<file path="src/rtl/frame_sequencer.sv">
// Frame-level sequencer for the HUB75 path: LED-domain tick, driver reset/go sequencing,
// continuous or one-shot refresh with frame gap, done-watchdog and front/back bank swap.
module frame_sequencer #(
  parameter int CLOCK_DIV_FACTOR = 1,
  parameter int RST_TICKS        = 2,
  parameter int FRAME_GAP        = 0,
  parameter int ONE_SHOT         = 0,
  parameter int TIMEOUT_TICKS    = 4096,
  parameter int FRAME_CNT_W      = 16
) (
  input  logic                   clk,
  input  logic                   rst,
  input  logic                   enable,
  input  logic                   drv_done,
  input  logic                   swap_req,
  output logic                   tick,
  output logic                   drv_rst,
  output logic                   drv_go,
  output logic                   front_bank,
  output logic                   swap_ack,
  output logic [FRAME_CNT_W-1:0] frame_count,
  output logic                   timeout_err
);

  typedef enum logic [2:0] {S_IDLE, S_RESET, S_GO, S_WAIT, S_GAP, S_HALT} state_t;

  localparam int DIV_W   = (CLOCK_DIV_FACTOR > 1) ? $clog2(CLOCK_DIV_FACTOR) : 1;
  localparam int PH_MAX0 = (RST_TICKS > FRAME_GAP) ? RST_TICKS : FRAME_GAP;
  localparam int PH_MAX  = (PH_MAX0 > TIMEOUT_TICKS) ? PH_MAX0 : TIMEOUT_TICKS;
  localparam int PH_W    = $clog2(PH_MAX + 1);

  localparam logic [DIV_W-1:0] DIV_LAST = DIV_W'(CLOCK_DIV_FACTOR - 1);
  localparam logic [PH_W-1:0]  RST_LAST = PH_W'(RST_TICKS - 1);
  localparam logic [PH_W-1:0]  GAP_LAST = PH_W'((FRAME_GAP > 0) ? FRAME_GAP - 1 : 0);
  localparam logic [PH_W-1:0]  WD_LAST  = PH_W'(TIMEOUT_TICKS - 1);

  state_t           state, state_nxt;
  logic [DIV_W-1:0] div_cnt, div_nxt;
  logic [PH_W-1:0]  ph_cnt;
  logic             tick_nxt, go_nxt, drst_nxt;
  logic             frame_done, wd_fire;
  logic             swap_pending, swap_blk, swap_want, do_swap;

  always_ff @(posedge clk) begin
    if (rst) state <= S_IDLE;
    else     state <= state_nxt;
  end

  // every transition except IDLE entry/exit is qualified by the registered tick
  always_comb begin
    state_nxt  = state;
    frame_done = 1'b0;
    wd_fire    = 1'b0;
    if (!enable) state_nxt = S_IDLE;
    else begin
      case (state)
        S_IDLE:  state_nxt = S_RESET;
        S_RESET: if (tick && ph_cnt == RST_LAST) state_nxt = S_GO;
        S_GO:    if (tick) state_nxt = S_WAIT;
        S_WAIT: begin
          if (tick) begin
            if (drv_done) begin
              frame_done = 1'b1;
              if (ONE_SHOT != 0)     state_nxt = S_HALT;
              else if (FRAME_GAP > 0) state_nxt = S_GAP;
              else                    state_nxt = S_GO;
            end else if (ph_cnt == WD_LAST) begin
              wd_fire   = 1'b1;
              state_nxt = S_RESET;
            end
          end
        end
        S_GAP:   if (tick && ph_cnt == GAP_LAST) state_nxt = S_GO;
        S_HALT:  state_nxt = S_HALT;
        default: state_nxt = S_IDLE;
      endcase
    end
  end

  always_comb begin
    if (state_nxt == S_IDLE || state == S_IDLE) div_nxt = '0;
    else if (div_cnt == DIV_LAST)               div_nxt = '0;
    else                                        div_nxt = div_cnt + 1'b1;
    tick_nxt  = (state_nxt != S_IDLE) && (div_nxt == DIV_LAST);
    go_nxt    = (state_nxt == S_GO) && tick_nxt;
    drst_nxt  = (state_nxt == S_IDLE) || (state_nxt == S_RESET);
    // after an ack the request is ignored until the writer drops it
    swap_want = swap_req && !swap_ack && !swap_blk;
    do_swap   = frame_done && (swap_pending || swap_want);
  end

  always_ff @(posedge clk) begin
    if (rst) begin
      div_cnt      <= '0;
      ph_cnt       <= '0;
      tick         <= 1'b0;
      drv_rst      <= 1'b1;
      drv_go       <= 1'b0;
      front_bank   <= 1'b0;
      swap_ack     <= 1'b0;
      swap_pending <= 1'b0;
      swap_blk     <= 1'b0;
      frame_count  <= '0;
      timeout_err  <= 1'b0;
    end else begin
      div_cnt      <= div_nxt;
      tick         <= tick_nxt;
      drv_go       <= go_nxt;
      drv_rst      <= drst_nxt;
      swap_ack     <= do_swap;
      swap_pending <= do_swap ? 1'b0 : (swap_pending | swap_want);
      swap_blk     <= do_swap ? 1'b1 : (swap_req & swap_blk);
      if (do_swap)    front_bank  <= ~front_bank;
      if (frame_done) frame_count <= frame_count + 1'b1;
      timeout_err  <= enable & (timeout_err | wd_fire);
      if (state_nxt != state) ph_cnt <= '0;
      else if (tick)          ph_cnt <= ph_cnt + 1'b1;
    end
  end

endmodule

</file>
<file path="config.mk">
export PLATFORM = asap7
export DESIGN_NAME = frame_sequencer
export DESIGN_NICKNAME = d
export VERILOG_FILES = /design/src/rtl/frame_sequencer.sv
export SDC_FILE = /design/constraint.sdc
export NUM_CORES = 1
export LEC_CHECK = 0
export BUFFER_PORTS_ARGS = -buffer_cell BUFx2_ASAP7_75t_R
export CORE_MARGIN = 1
export CORE_UTILIZATION = 25
export CORNER = BC
export CTS_CLUSTER_SIZE = 12
export DETAILED_ROUTE_END_ITERATION = 6
export GPL_TIMING_DRIVEN = 1
export SETUP_SLACK_MARGIN = 10.0
export SLEW_MARGIN = 20
export SYNTH_ARGS = -nofsm -noshare
export SYNTH_HDL_FRONTEND = slang
export SYNTH_SLANG_ARGS = --single-unit
</file>
<file path="constraint.sdc">
# times in ps, capacitances in fF
create_clock -name clk -period 700 [get_ports clk]
set_clock_uncertainty 10 [all_clocks]
set_input_delay 70 -clock clk [delete_from_list [all_inputs] [get_ports clk]]
set_output_delay 70 -clock clk [all_outputs]
set_load 2 [all_outputs]
</file>
==> results of run 1 <==
-- routing by layer --
metal | routed length (um) | share of wire | GRT usage | vias up
M1 | - | - | - | 777
M2 | 200 | 0.41 | 0.0792 | 1002
M3 | 234 | 0.49 | 0.0747 | 81
M4 | 35 | 0.073 | 0.0159 | 17
M5 | 11 | 0.023 | 0.00908 | 0
M6 | 0 | 0 | 0 | 0
M7 | 0 | 0 | 0 | -
-- placed cells by master (no fill, tap or decap), types with 2 or more instances in the layout --
master	count
AND2x2	12
AND3x1	13
AND3x2	10
AND4x1	7
AO21x1	6
AOI211x1	2
BUFx2	26
BUFx4	5
BUFx4f	2
DFFHQNx1	40
INVx1	32
INVx2	2
NAND2x1	8
NOR2x1	8
OA21x2	3
OAI21x1	6
OR2x2	7
OR3x1	12
OR4x1	7
OR5x1	6
XNOR2x2	9
XOR2x2	7
-- critical path: cells and delay by family, from the launching register on --
kind | cells | cell delay [ps]
flops | 1 | 57
simple gates | 4 | 137
buf+inv | 1 | 17
xor+xnor | 1 | 22
-- kinds of logic after synthesis --
logic type	Yosys count
xor gates and xnor gates	16
and+or+nand+nor	94
DFF	40
AOI/OAI and AO/OA	24
buffers and inverters	43
-- area by class of cell --
cell class	count	area, um2	share of cell area
repair buffers	26	1.90	0.0576
well taps	78	2.27	0.0691
inverters	34	1.52	0.0461
multi-input cells	134	14.7	0.448
clock buffers	7	0.744	0.0226
flip-flops and latches	40	11.7	0.355
clock inverters	1	0.0729	0.00222
-- report_power, final --
part | leakage [nW] | internal, mW | switching [mW]
registers | 6.54 | 0.0862 | 0.00104
clock network | 0.603 | 0.0248 | 0.0293
logic | 12.7 | 0.00305 | 0.00452
-- stage by stage --
| stage | power (mW) | cell area (um2) | hold slack, ps | instances |
|---|---|---|---|---|
| 3_3_place_gp | 0.0982 | 32.1 | 29.1 | 312 |
| 5_1_grt | 0.152 | 32.9 | 24.8 | 320 |
| 6_report | 0.149 | 32.9 | 25.8 | 320 |
| 2_1_floorplan | 0.0971 | 28.9 | 25.3 | 217 |
| 4_1_cts | 0.150 | 32.9 | 26.9 | 320 |
| 3_5_place_dp | 0.0982 | 32.1 | 28.4 | 312 |
-- registers in the layout (all words and copies together) (netlist names) --
| signal | cells |
|---|---|
| frame_count | 16 |
| ph_cnt | 13 |
| state | 3 |
| drv_go | 1 |
| drv_rst | 1 |
| front_bank | 1 |
| swap_ack | 1 |
| swap_blk | 1 |
| swap_pending | 1 |
| tick | 1 |
| timeout_err | 1 |
-- path summary, 6_finish.rpt --
check	cells past startpoint	endpoint	startpoint	slack [ps]
hold reg to reg	1	timeout_err$_SDFF_PP0_	timeout_err$_SDFF_PP0_	29
hold / removal	2	frame_count[13]$_SDFFE_PP0P_	rst	26
setup reg to reg	6	frame_count[9]$_SDFFE_PP0P_	state[2]$_SDFF_PP0_	449
setup / recovery	6	frame_count[9]$_SDFFE_PP0P_	state[2]$_SDFF_PP0_	449
==> flow_metrics.py, run 1 <==
metrics = {
    "clock_network": {
        "clk_pin_slew_ps": 19,
        "cts-htree-levels": 2,
        "clockRootBuffer": "BUFx4",
        "cts_setup_buffers": 0,
        "cts_tree": "built",
        "cts_made_buffers": 5,
        "max-clock-path-buffers": 2,
        "cts_resized": 0,
        "clk-insertion-delay-late_ps": 43,
        "postCtsHoldBufs": 0,
        "clock_sinks": 40,
    },
    "synth": {
        "synth.area.top_cells": "DFFHQNx1 40%, XNOR2x2 5.0%, INVx1 4.9%",
        "syn-mean-instance-area_um2": 0.133,
        "synth_common_cells": "40 x DFFHQNx1, 32 x INVx1, 13 x AND3x1",
        "syn_nets": 222,
        "synth-seq-area-share": 0.404,
        "synth-xor-area-share": 0.0889,
        "yosysWarnings": 1,
        "synthArstFlopShare": 0,
        "netlist_instances": 217,
        "ys_ff_latch": 40,
        "yosysTopAreaCell": "DFFHQNx1",
        "synthAdderAreaFrac": 0,
        "ys.flop_type": "DFFHQNx1",
        "yosys.area_share.simple": 0.320,
        "synth_top_area_frac": 0.404,
        "synth-compound-area-share": 0.101,
        "synth_cell_type_count": 32,
        "synth_most_common_cell": "DFFHQNx1",
        "syn_area_um2": 28.9,
        "synth_comb_area_leader": "simple AND/OR/NAND/NOR gates",
    },
    "power": {
        "vdd_drop_max_mv": 2.00,
        "p_leak_nw": 19.8,
        "power.density_nw_per_um2": 4530,
    },
    "route": {
        "wl_per_cell_um": 1.51,
        "drc": 0,
        "num_vias": 1877,
        "viasPerCell": 5.87,
        "drtPass1Iterations": 3,
        "drt_wl_total_um": 482,
        "ant_nets": 0,
        "dr.first_iter.drc_count": 27,
    },
    "global_route": {
        "grt_usage": 0.0367,
        "grt_overflow_total": 0,
        "grt_pass1_wl_um": 790,
        "grt_max_degree": 19,
        "grt_pass1_vias": 1784,
    },
    "sta": {
        "relSlewSlack": 0.729,
        "maxSlewViolCount": 0,
        "fin_ws_ps": 449,
        "setup_viol": 0,
        "finalSetupTns_ps": 0,
        "fin_crit_sh": 0.359,
        "tightest_slew_ps": 86.6,
        "min_period_ps": 251,
        "rsz0062_at_grt": "no",
        "timing.fmax_mhz": 3980,
        "hold_viol_final": 0,
    },
    "finish": {
        "syn_to_final_growth_pct": 14.0,
        "utilization": 0.292,
        "drive_gt1_frac": 0.376,
        "nFillCells": 513,
        "antenna_cells": 0,
        "fin_nets": 246,
    },
    "floorplanning": {
        "boundaryPins": 27,
        "chipWidth_um": 12.7,
        "core-area_um2": 113,
        "rows": 39,
        "initial_core_util": 0.256,
        "dieArea_um2": 162,
        "fp.dieH_um": 12.7,
    },
    "hold_path": {
        "hold_path_class": "primary input to flip-flop",
    },
    "critical_path": {
        "critPathArrivalTime_ps": 277,
        "cp-start-kind": "flip-flop",
        "cp_slowest_cell": "DFFHQNx1",
        "crit_type": "flip-flop to flip-flop",
        "required_ps": 726,
        "endpoint_kind": "flip-flop",
        "critPathMaxFanout": 8,
        "slowest_delay_ps": 57,
        "worstPathCellList": "INVx2, OR3x1, OR5x1, OR4x1, XNOR2x2, AND2x2",
    },
    "run_status": {
        "status": "finished, final reports clean",
    },
    "place": {
        "place_ws_ps": 421,
        "globalplace.congestion": 0.554,
        "portBuffers": 26,
        "hpwl_um": 370,
    },
    "flow_run": {
        "max_cap_violations": 0,
    },
}
No activity file was read; power rests on OpenSTA's default activity.
==> inputs of run 2 (changes only) <==
Clock period 700 ps to 240 ps, I/O delays scaled along.
==> flow_metrics.py, run 2 (synthesized netlist as in run 1, its figures left out) <==
metrics = {
    "run_status": {
        "status": "finished, final reports clean",
    },
    "clock_network": {
        "cts_tree": "built",
        "clk-insertion-delay-late_ps": 43,
        "cts-htree-levels": 2,
        "postCtsHoldBufs": 4,
        "max-clock-path-buffers": 2,
        "cts_made_buffers": 5,
        "cts_setup_buffers": 0,
        "clk_pin_slew_ps": 20,
        "cts_resized": 0,
        "clock_sinks": 40,
        "clockRootBuffer": "BUFx4",
    },
    "critical_path": {
        "critPathMaxFanout": 13,
        "endpoint_kind": "flip-flop",
        "worstPathCellList": "AND4x1, AND5x1, AND5x2, NOR3x2, OA21x2, AND3x2",
        "critPathArrivalTime_ps": 257,
        "cp-start-kind": "flip-flop",
        "r2r-start": "ph_cnt[9]$_SDFFE_PP0P_",
        "crit_path_start": "ph_cnt[9]$_SDFFE_PP0P_",
        "required_ps": 273,
        "cp_slowest_cell": "DFFHQNx1",
        "slowest_delay_ps": 49,
        "crit_type": "flip-flop to flip-flop",
    },
    "global_route": {
        "grt_pass1_wl_um": 828,
        "grt_max_degree": 18,
        "grt_usage": 0.0387,
        "grt_pass1_vias": 1916,
        "grt_overflow_total": 0,
    },
    "floorplanning": {
        "fp.dieH_um": 12.7,
        "chipWidth_um": 12.7,
        "core-area_um2": 113,
        "boundaryPins": 27,
        "initial_core_util": 0.256,
        "rows": 39,
        "dieArea_um2": 162,
    },
    "finish": {
        "drive_gt1_frac": 0.433,
        "nFillCells": 519,
        "fin_nets": 267,
        "final_common_cell": "DFFHQNx1",
        "antenna_cells": 0,
        "largest_reg_flops": 16,
        "top_regs": "frame_count x16, ph_cnt x13, state x3",
        "largest_register": "frame_count",
        "layout_common_cells": "39 x DFFHQNx1, 32 x INVx1, 30 x BUFx2, 17 x BUFx3, 13 x AND3x1",
        "design_area_um2": 35.0,
        "syn_to_final_growth_pct": 21.4,
    },
    "place": {
        "hpwl_um": 379,
        "portBuffers": 26,
        "globalplace.congestion": 0.569,
        "dpl_cell_area_um2": 33.6,
    },
    "route": {
        "drtPass1Iterations": 3,
        "num_vias": 1916,
        "wl_per_cell_um": 1.45,
        "drt_wl_total_um": 494,
        "dr.first_iter.drc_count": 32,
        "drc": 0,
        "ant_nets": 0,
        "viasPerCell": 5.62,
    },
    "hold_path": {
        "hold_start": "rst",
        "hold_path_class": "primary input to flip-flop",
    },
    "sta": {
        "fin_crit_sh": 0.932,
        "min_period_ps": 224,
        "hold_viol_final": 0,
        "rsz0062_at_grt": "no",
        "timing.fmax_mhz": 4470,
        "maxSlewViolCount": 0,
        "finalSetupTns_ps": 0,
        "relSlewSlack": 0.865,
        "setup_viol": 0,
        "tightest_slew_ps": 43.3,
    },
    "power": {
        "p_leak_nw": 22.9,
        "power.density_nw_per_um2": 14000,
        "vdd_drop_max_mv": 3.78,
    },
    "flow_run": {
        "max_cap_violations": 0,
    },
}
==> run 2: worst max-delay path, delay by kind of cell, from the launching register on <==
kind	cells	cell delay (ps)
AOI/OAI and AO/OA	1	31
DFF	1	49
and+or+nand+nor	5	129
==> run 2: area by class of cell <==
class | count | area [um2] | area share
Clock buffer | 6 | 0.948 | 0.0271
Clock inverter | 2 | 0.190 | 0.00541
Sequential cell | 40 | 11.7 | 0.333
Tap cell | 78 | 2.27 | 0.0649
Multi-Input combinational cell | 134 | 14.7 | 0.421
Inverter | 34 | 1.52 | 0.0433
Timing Repair Buffer | 47 | 3.67 | 0.105
==> run 2: routing by layer <==
metal / GRT usage / share of wire / wire length (um) / vias to the layer above
M4: 0.0146 / 0.057 / 28 / 20
M3: 0.0779 / 0.49 / 241 / 68
M7: 0 / 0 / 0 / -
M6: 0 / 0 / 0 / 0
M5: 0.0121 / 0.028 / 14 / 0
M2: 0.0843 / 0.42 / 209 / 1009
M1: - / - / - / 819
==> run 2: final timing paths <==
| kind | slack (ps) | end | cells after the start |
|---|---|---|---|
| worst max-delay path | 16 | ph_cnt[3]$_SDFFE_PP0P_ | 6 |
| worst min register to register | 27 | timeout_err$_SDFF_PP0_ | 1 |
| worst max register to register | 16 | ph_cnt[3]$_SDFFE_PP0P_ | 6 |
| worst min-delay path | 3 | swap_blk$_SDFF_PP0_ | 4 |
==> run 2: stage by stage <==
| stage | power, mW | setup WS [ps] | hold slack [ps] | util | std cells |
|---|---|---|---|---|---|
| detailed placement | 0.289 | 15.0 | 27.0 | 0.298 | 329 |
| global placement | 0.289 | 17.6 | 27.4 | 0.298 | 329 |
| CTS | 0.493 | 18.1 | 2.07 | 0.311 | 341 |
| floorplan | 0.283 | 10.0 | 9.26 | - | 217 |
| finish | 0.490 | 16.3 | 2.65 | 0.311 | 341 |
| global route | 0.500 | 12.1 | 2.81 | 0.311 | 341 |
==> run 2: power by group <==
part / internal, mW / leakage, nW / switching, mW / total (mW)
clock network: 0.112 / 0.984 / 0.0982 / 0.210
logic: 0.0120 / 15.3 / 0.0163 / 0.0283
registers: 0.251 / 6.59 / 0.00105 / 0.252
total: 0.375 / 22.9 / 0.116 / 0.490
==> inputs of run 3 (changes only) <==
Settings changed: CORE_UTILIZATION 25 to 42.
==> flow_metrics.py, run 3 (synthesized netlist as in run 1, its figures left out) <==
metrics = {
    "finish": {
        "drive_gt1_frac": 0.442,
        "syn_to_final_growth_pct": 18.5,
        "nFillCells": 365,
        "largest_register": "frame_count",
        "top_regs": "frame_count x16, ph_cnt x13, state x3",
        "largest_reg_flops": 16,
        "fin_nets": 269,
        "antenna_cells": 0,
        "design_area_um2": 34.2,
        "layout_common_cells": "39 x DFFHQNx1, 35 x BUFx2, 32 x INVx1, 19 x BUFx3, 13 x AND3x1",
        "final_cells": 325,
        "final_common_cell": "DFFHQNx1",
    },
    "sta": {
        "rsz0062_at_grt": "no",
        "relSlewSlack": 0.871,
        "tightest_slew_ps": 41.3,
        "hold_viol_final": 0,
        "min_period_ps": 222,
        "fin_ws_ps": 17.9,
        "fin_crit_sh": 0.926,
        "setup_viol": 0,
        "finalSetupTns_ps": 0,
        "timing.fmax_mhz": 4500,
        "maxSlewViolCount": 0,
    },
    "critical_path": {
        "critPathMaxFanout": 6,
        "crit_path_start": "state[2]$_SDFF_PP0_",
        "critPathArrivalTime_ps": 246,
        "cp-start-kind": "flip-flop",
        "required_ps": 264,
        "r2r-start": "state[2]$_SDFF_PP0_",
        "crit_type": "flip-flop to flip-flop",
        "endpoint_kind": "flip-flop",
    },
    "route": {
        "wl_per_cell_um": 1.49,
        "ant_nets": 0,
        "drt_wl_total_um": 483,
        "drtPass1Iterations": 3,
        "drc": 0,
        "num_vias": 1987,
        "viasPerCell": 6.11,
        "dr.first_iter.drc_count": 45,
    },
    "floorplanning": {
        "fp.dieH_um": 10.3,
        "core-area_um2": 66.9,
        "initial_core_util": 0.431,
        "rows": 30,
        "chipWidth_um": 10.3,
        "boundaryPins": 27,
        "dieArea_um2": 106,
    },
    "hold_path": {
        "hold_start": "rst",
        "hold_path_class": "primary input to flip-flop",
    },
    "run_status": {
        "status": "finished, final reports clean",
    },
    "power": {
        "power.total_mw": 0.416,
        "p_leak_nw": 22.7,
        "power.density_nw_per_um2": 12200,
        "vdd_drop_max_mv": 2.52,
    },
    "place": {
        "portBuffers": 26,
        "dpl_cell_area_um2": 33.2,
        "place_ws_ps": 13.1,
        "placed_cells": 312,
        "hpwl_um": 366,
        "globalplace.congestion": 0.549,
    },
    "clock_network": {
        "cts_made_buffers": 5,
        "clk-insertion-delay-late_ps": 40,
        "cts_tree": "built",
        "clockRootBuffer": "BUFx2",
        "clock_sinks": 40,
        "max-clock-path-buffers": 2,
        "clk_pin_slew_ps": 30,
        "cts-htree-levels": 2,
    },
    "global_route": {
        "grt_pass1_vias": 1878,
        "grt_pass1_wl_um": 810,
        "grt_overflow_total": 0,
        "grt_usage": 0.0573,
        "grt_max_degree": 18,
    },
    "flow_run": {
        "max_cap_violations": 0,
    },
}
==> run 3: changes by cell type in the layout (fill, tap and decap cells not counted) <==
cell	previous run	this run
BUFx4f	0	1
BUFx2	30	35
OR3x1	11	10
OR3x2	1	2
BUFx24	1	0
INVx6	1	0
BUFx4	5	0
BUFx3	17	19
INVx5	0	1
==> run 3: critical path, stage by stage, from the launching register on <==
cell and delay [ps]:
DFFHQNx2 47, INVx2 11, OR3x2 29, OR5x1 47, OR4x1 33, XNOR2x2 22, AND2x2 14
==> run 3: cell type report <==
type                    count  area, um2  area share
multi-input cells         134       14.8       0.431
flip-flops and latches     40       11.7       0.341
repair buffers             49       3.85       0.113
well taps                  60       1.75      0.0512
inverters                  34       1.52      0.0443
clock buffers               6      0.481      0.0141
clock inverters             2      0.175     0.00512
==> run 3: what timing repair did <==
action / in CTS / in global routing
setup endpoints to repair: 0 / 11
resized for setup: 0 / 1
hold endpoints to repair: 5 / 1
hold buffers: 3 / 1
setup buffers: 0 / 1
==> run 3: path summary, 6_finish.rpt <==
check,end,slack (ps),cells past startpoint
worst min register to register,timeout_err$_SDFF_PP0_,28,1
worst max-delay path,frame_count[9]$_SDFFE_PP0P_,18,6
worst min-delay path,swap_blk$_SDFF_PP0_,4,4
worst max register to register,frame_count[9]$_SDFFE_PP0P_,18,6
==> run 3: per-layer routing <==
layer,routed length (um),vias to the layer above,track usage,share of wire
M7,0,-,0,0
M6,0,0,0,0
M5,21,0,0.0249,0.043
M4,29,24,0.0180,0.060
M3,215,91,0.104,0.45
M2,217,1049,0.134,0.45
M1,-,823,-,-
==> run 3: where the power goes <==
| part | switching [mW] | total (mW) | internal [mW] |
|---|---|---|---|
| sequential | 0.00155 | 0.253 | 0.251 |
| clock | 0.0905 | 0.135 | 0.0444 |
| combinational | 0.0159 | 0.0283 | 0.0124 |
==> run 3: through the flow <==
step,util,hold WS [ps]
2_1_floorplan,-,9.26
3_3_place_gp,0.495,26.5
3_5_place_dp,0.495,27.8
4_1_cts,0.508,0.579
5_1_grt,0.511,4.51
6_report,0.511,4.20
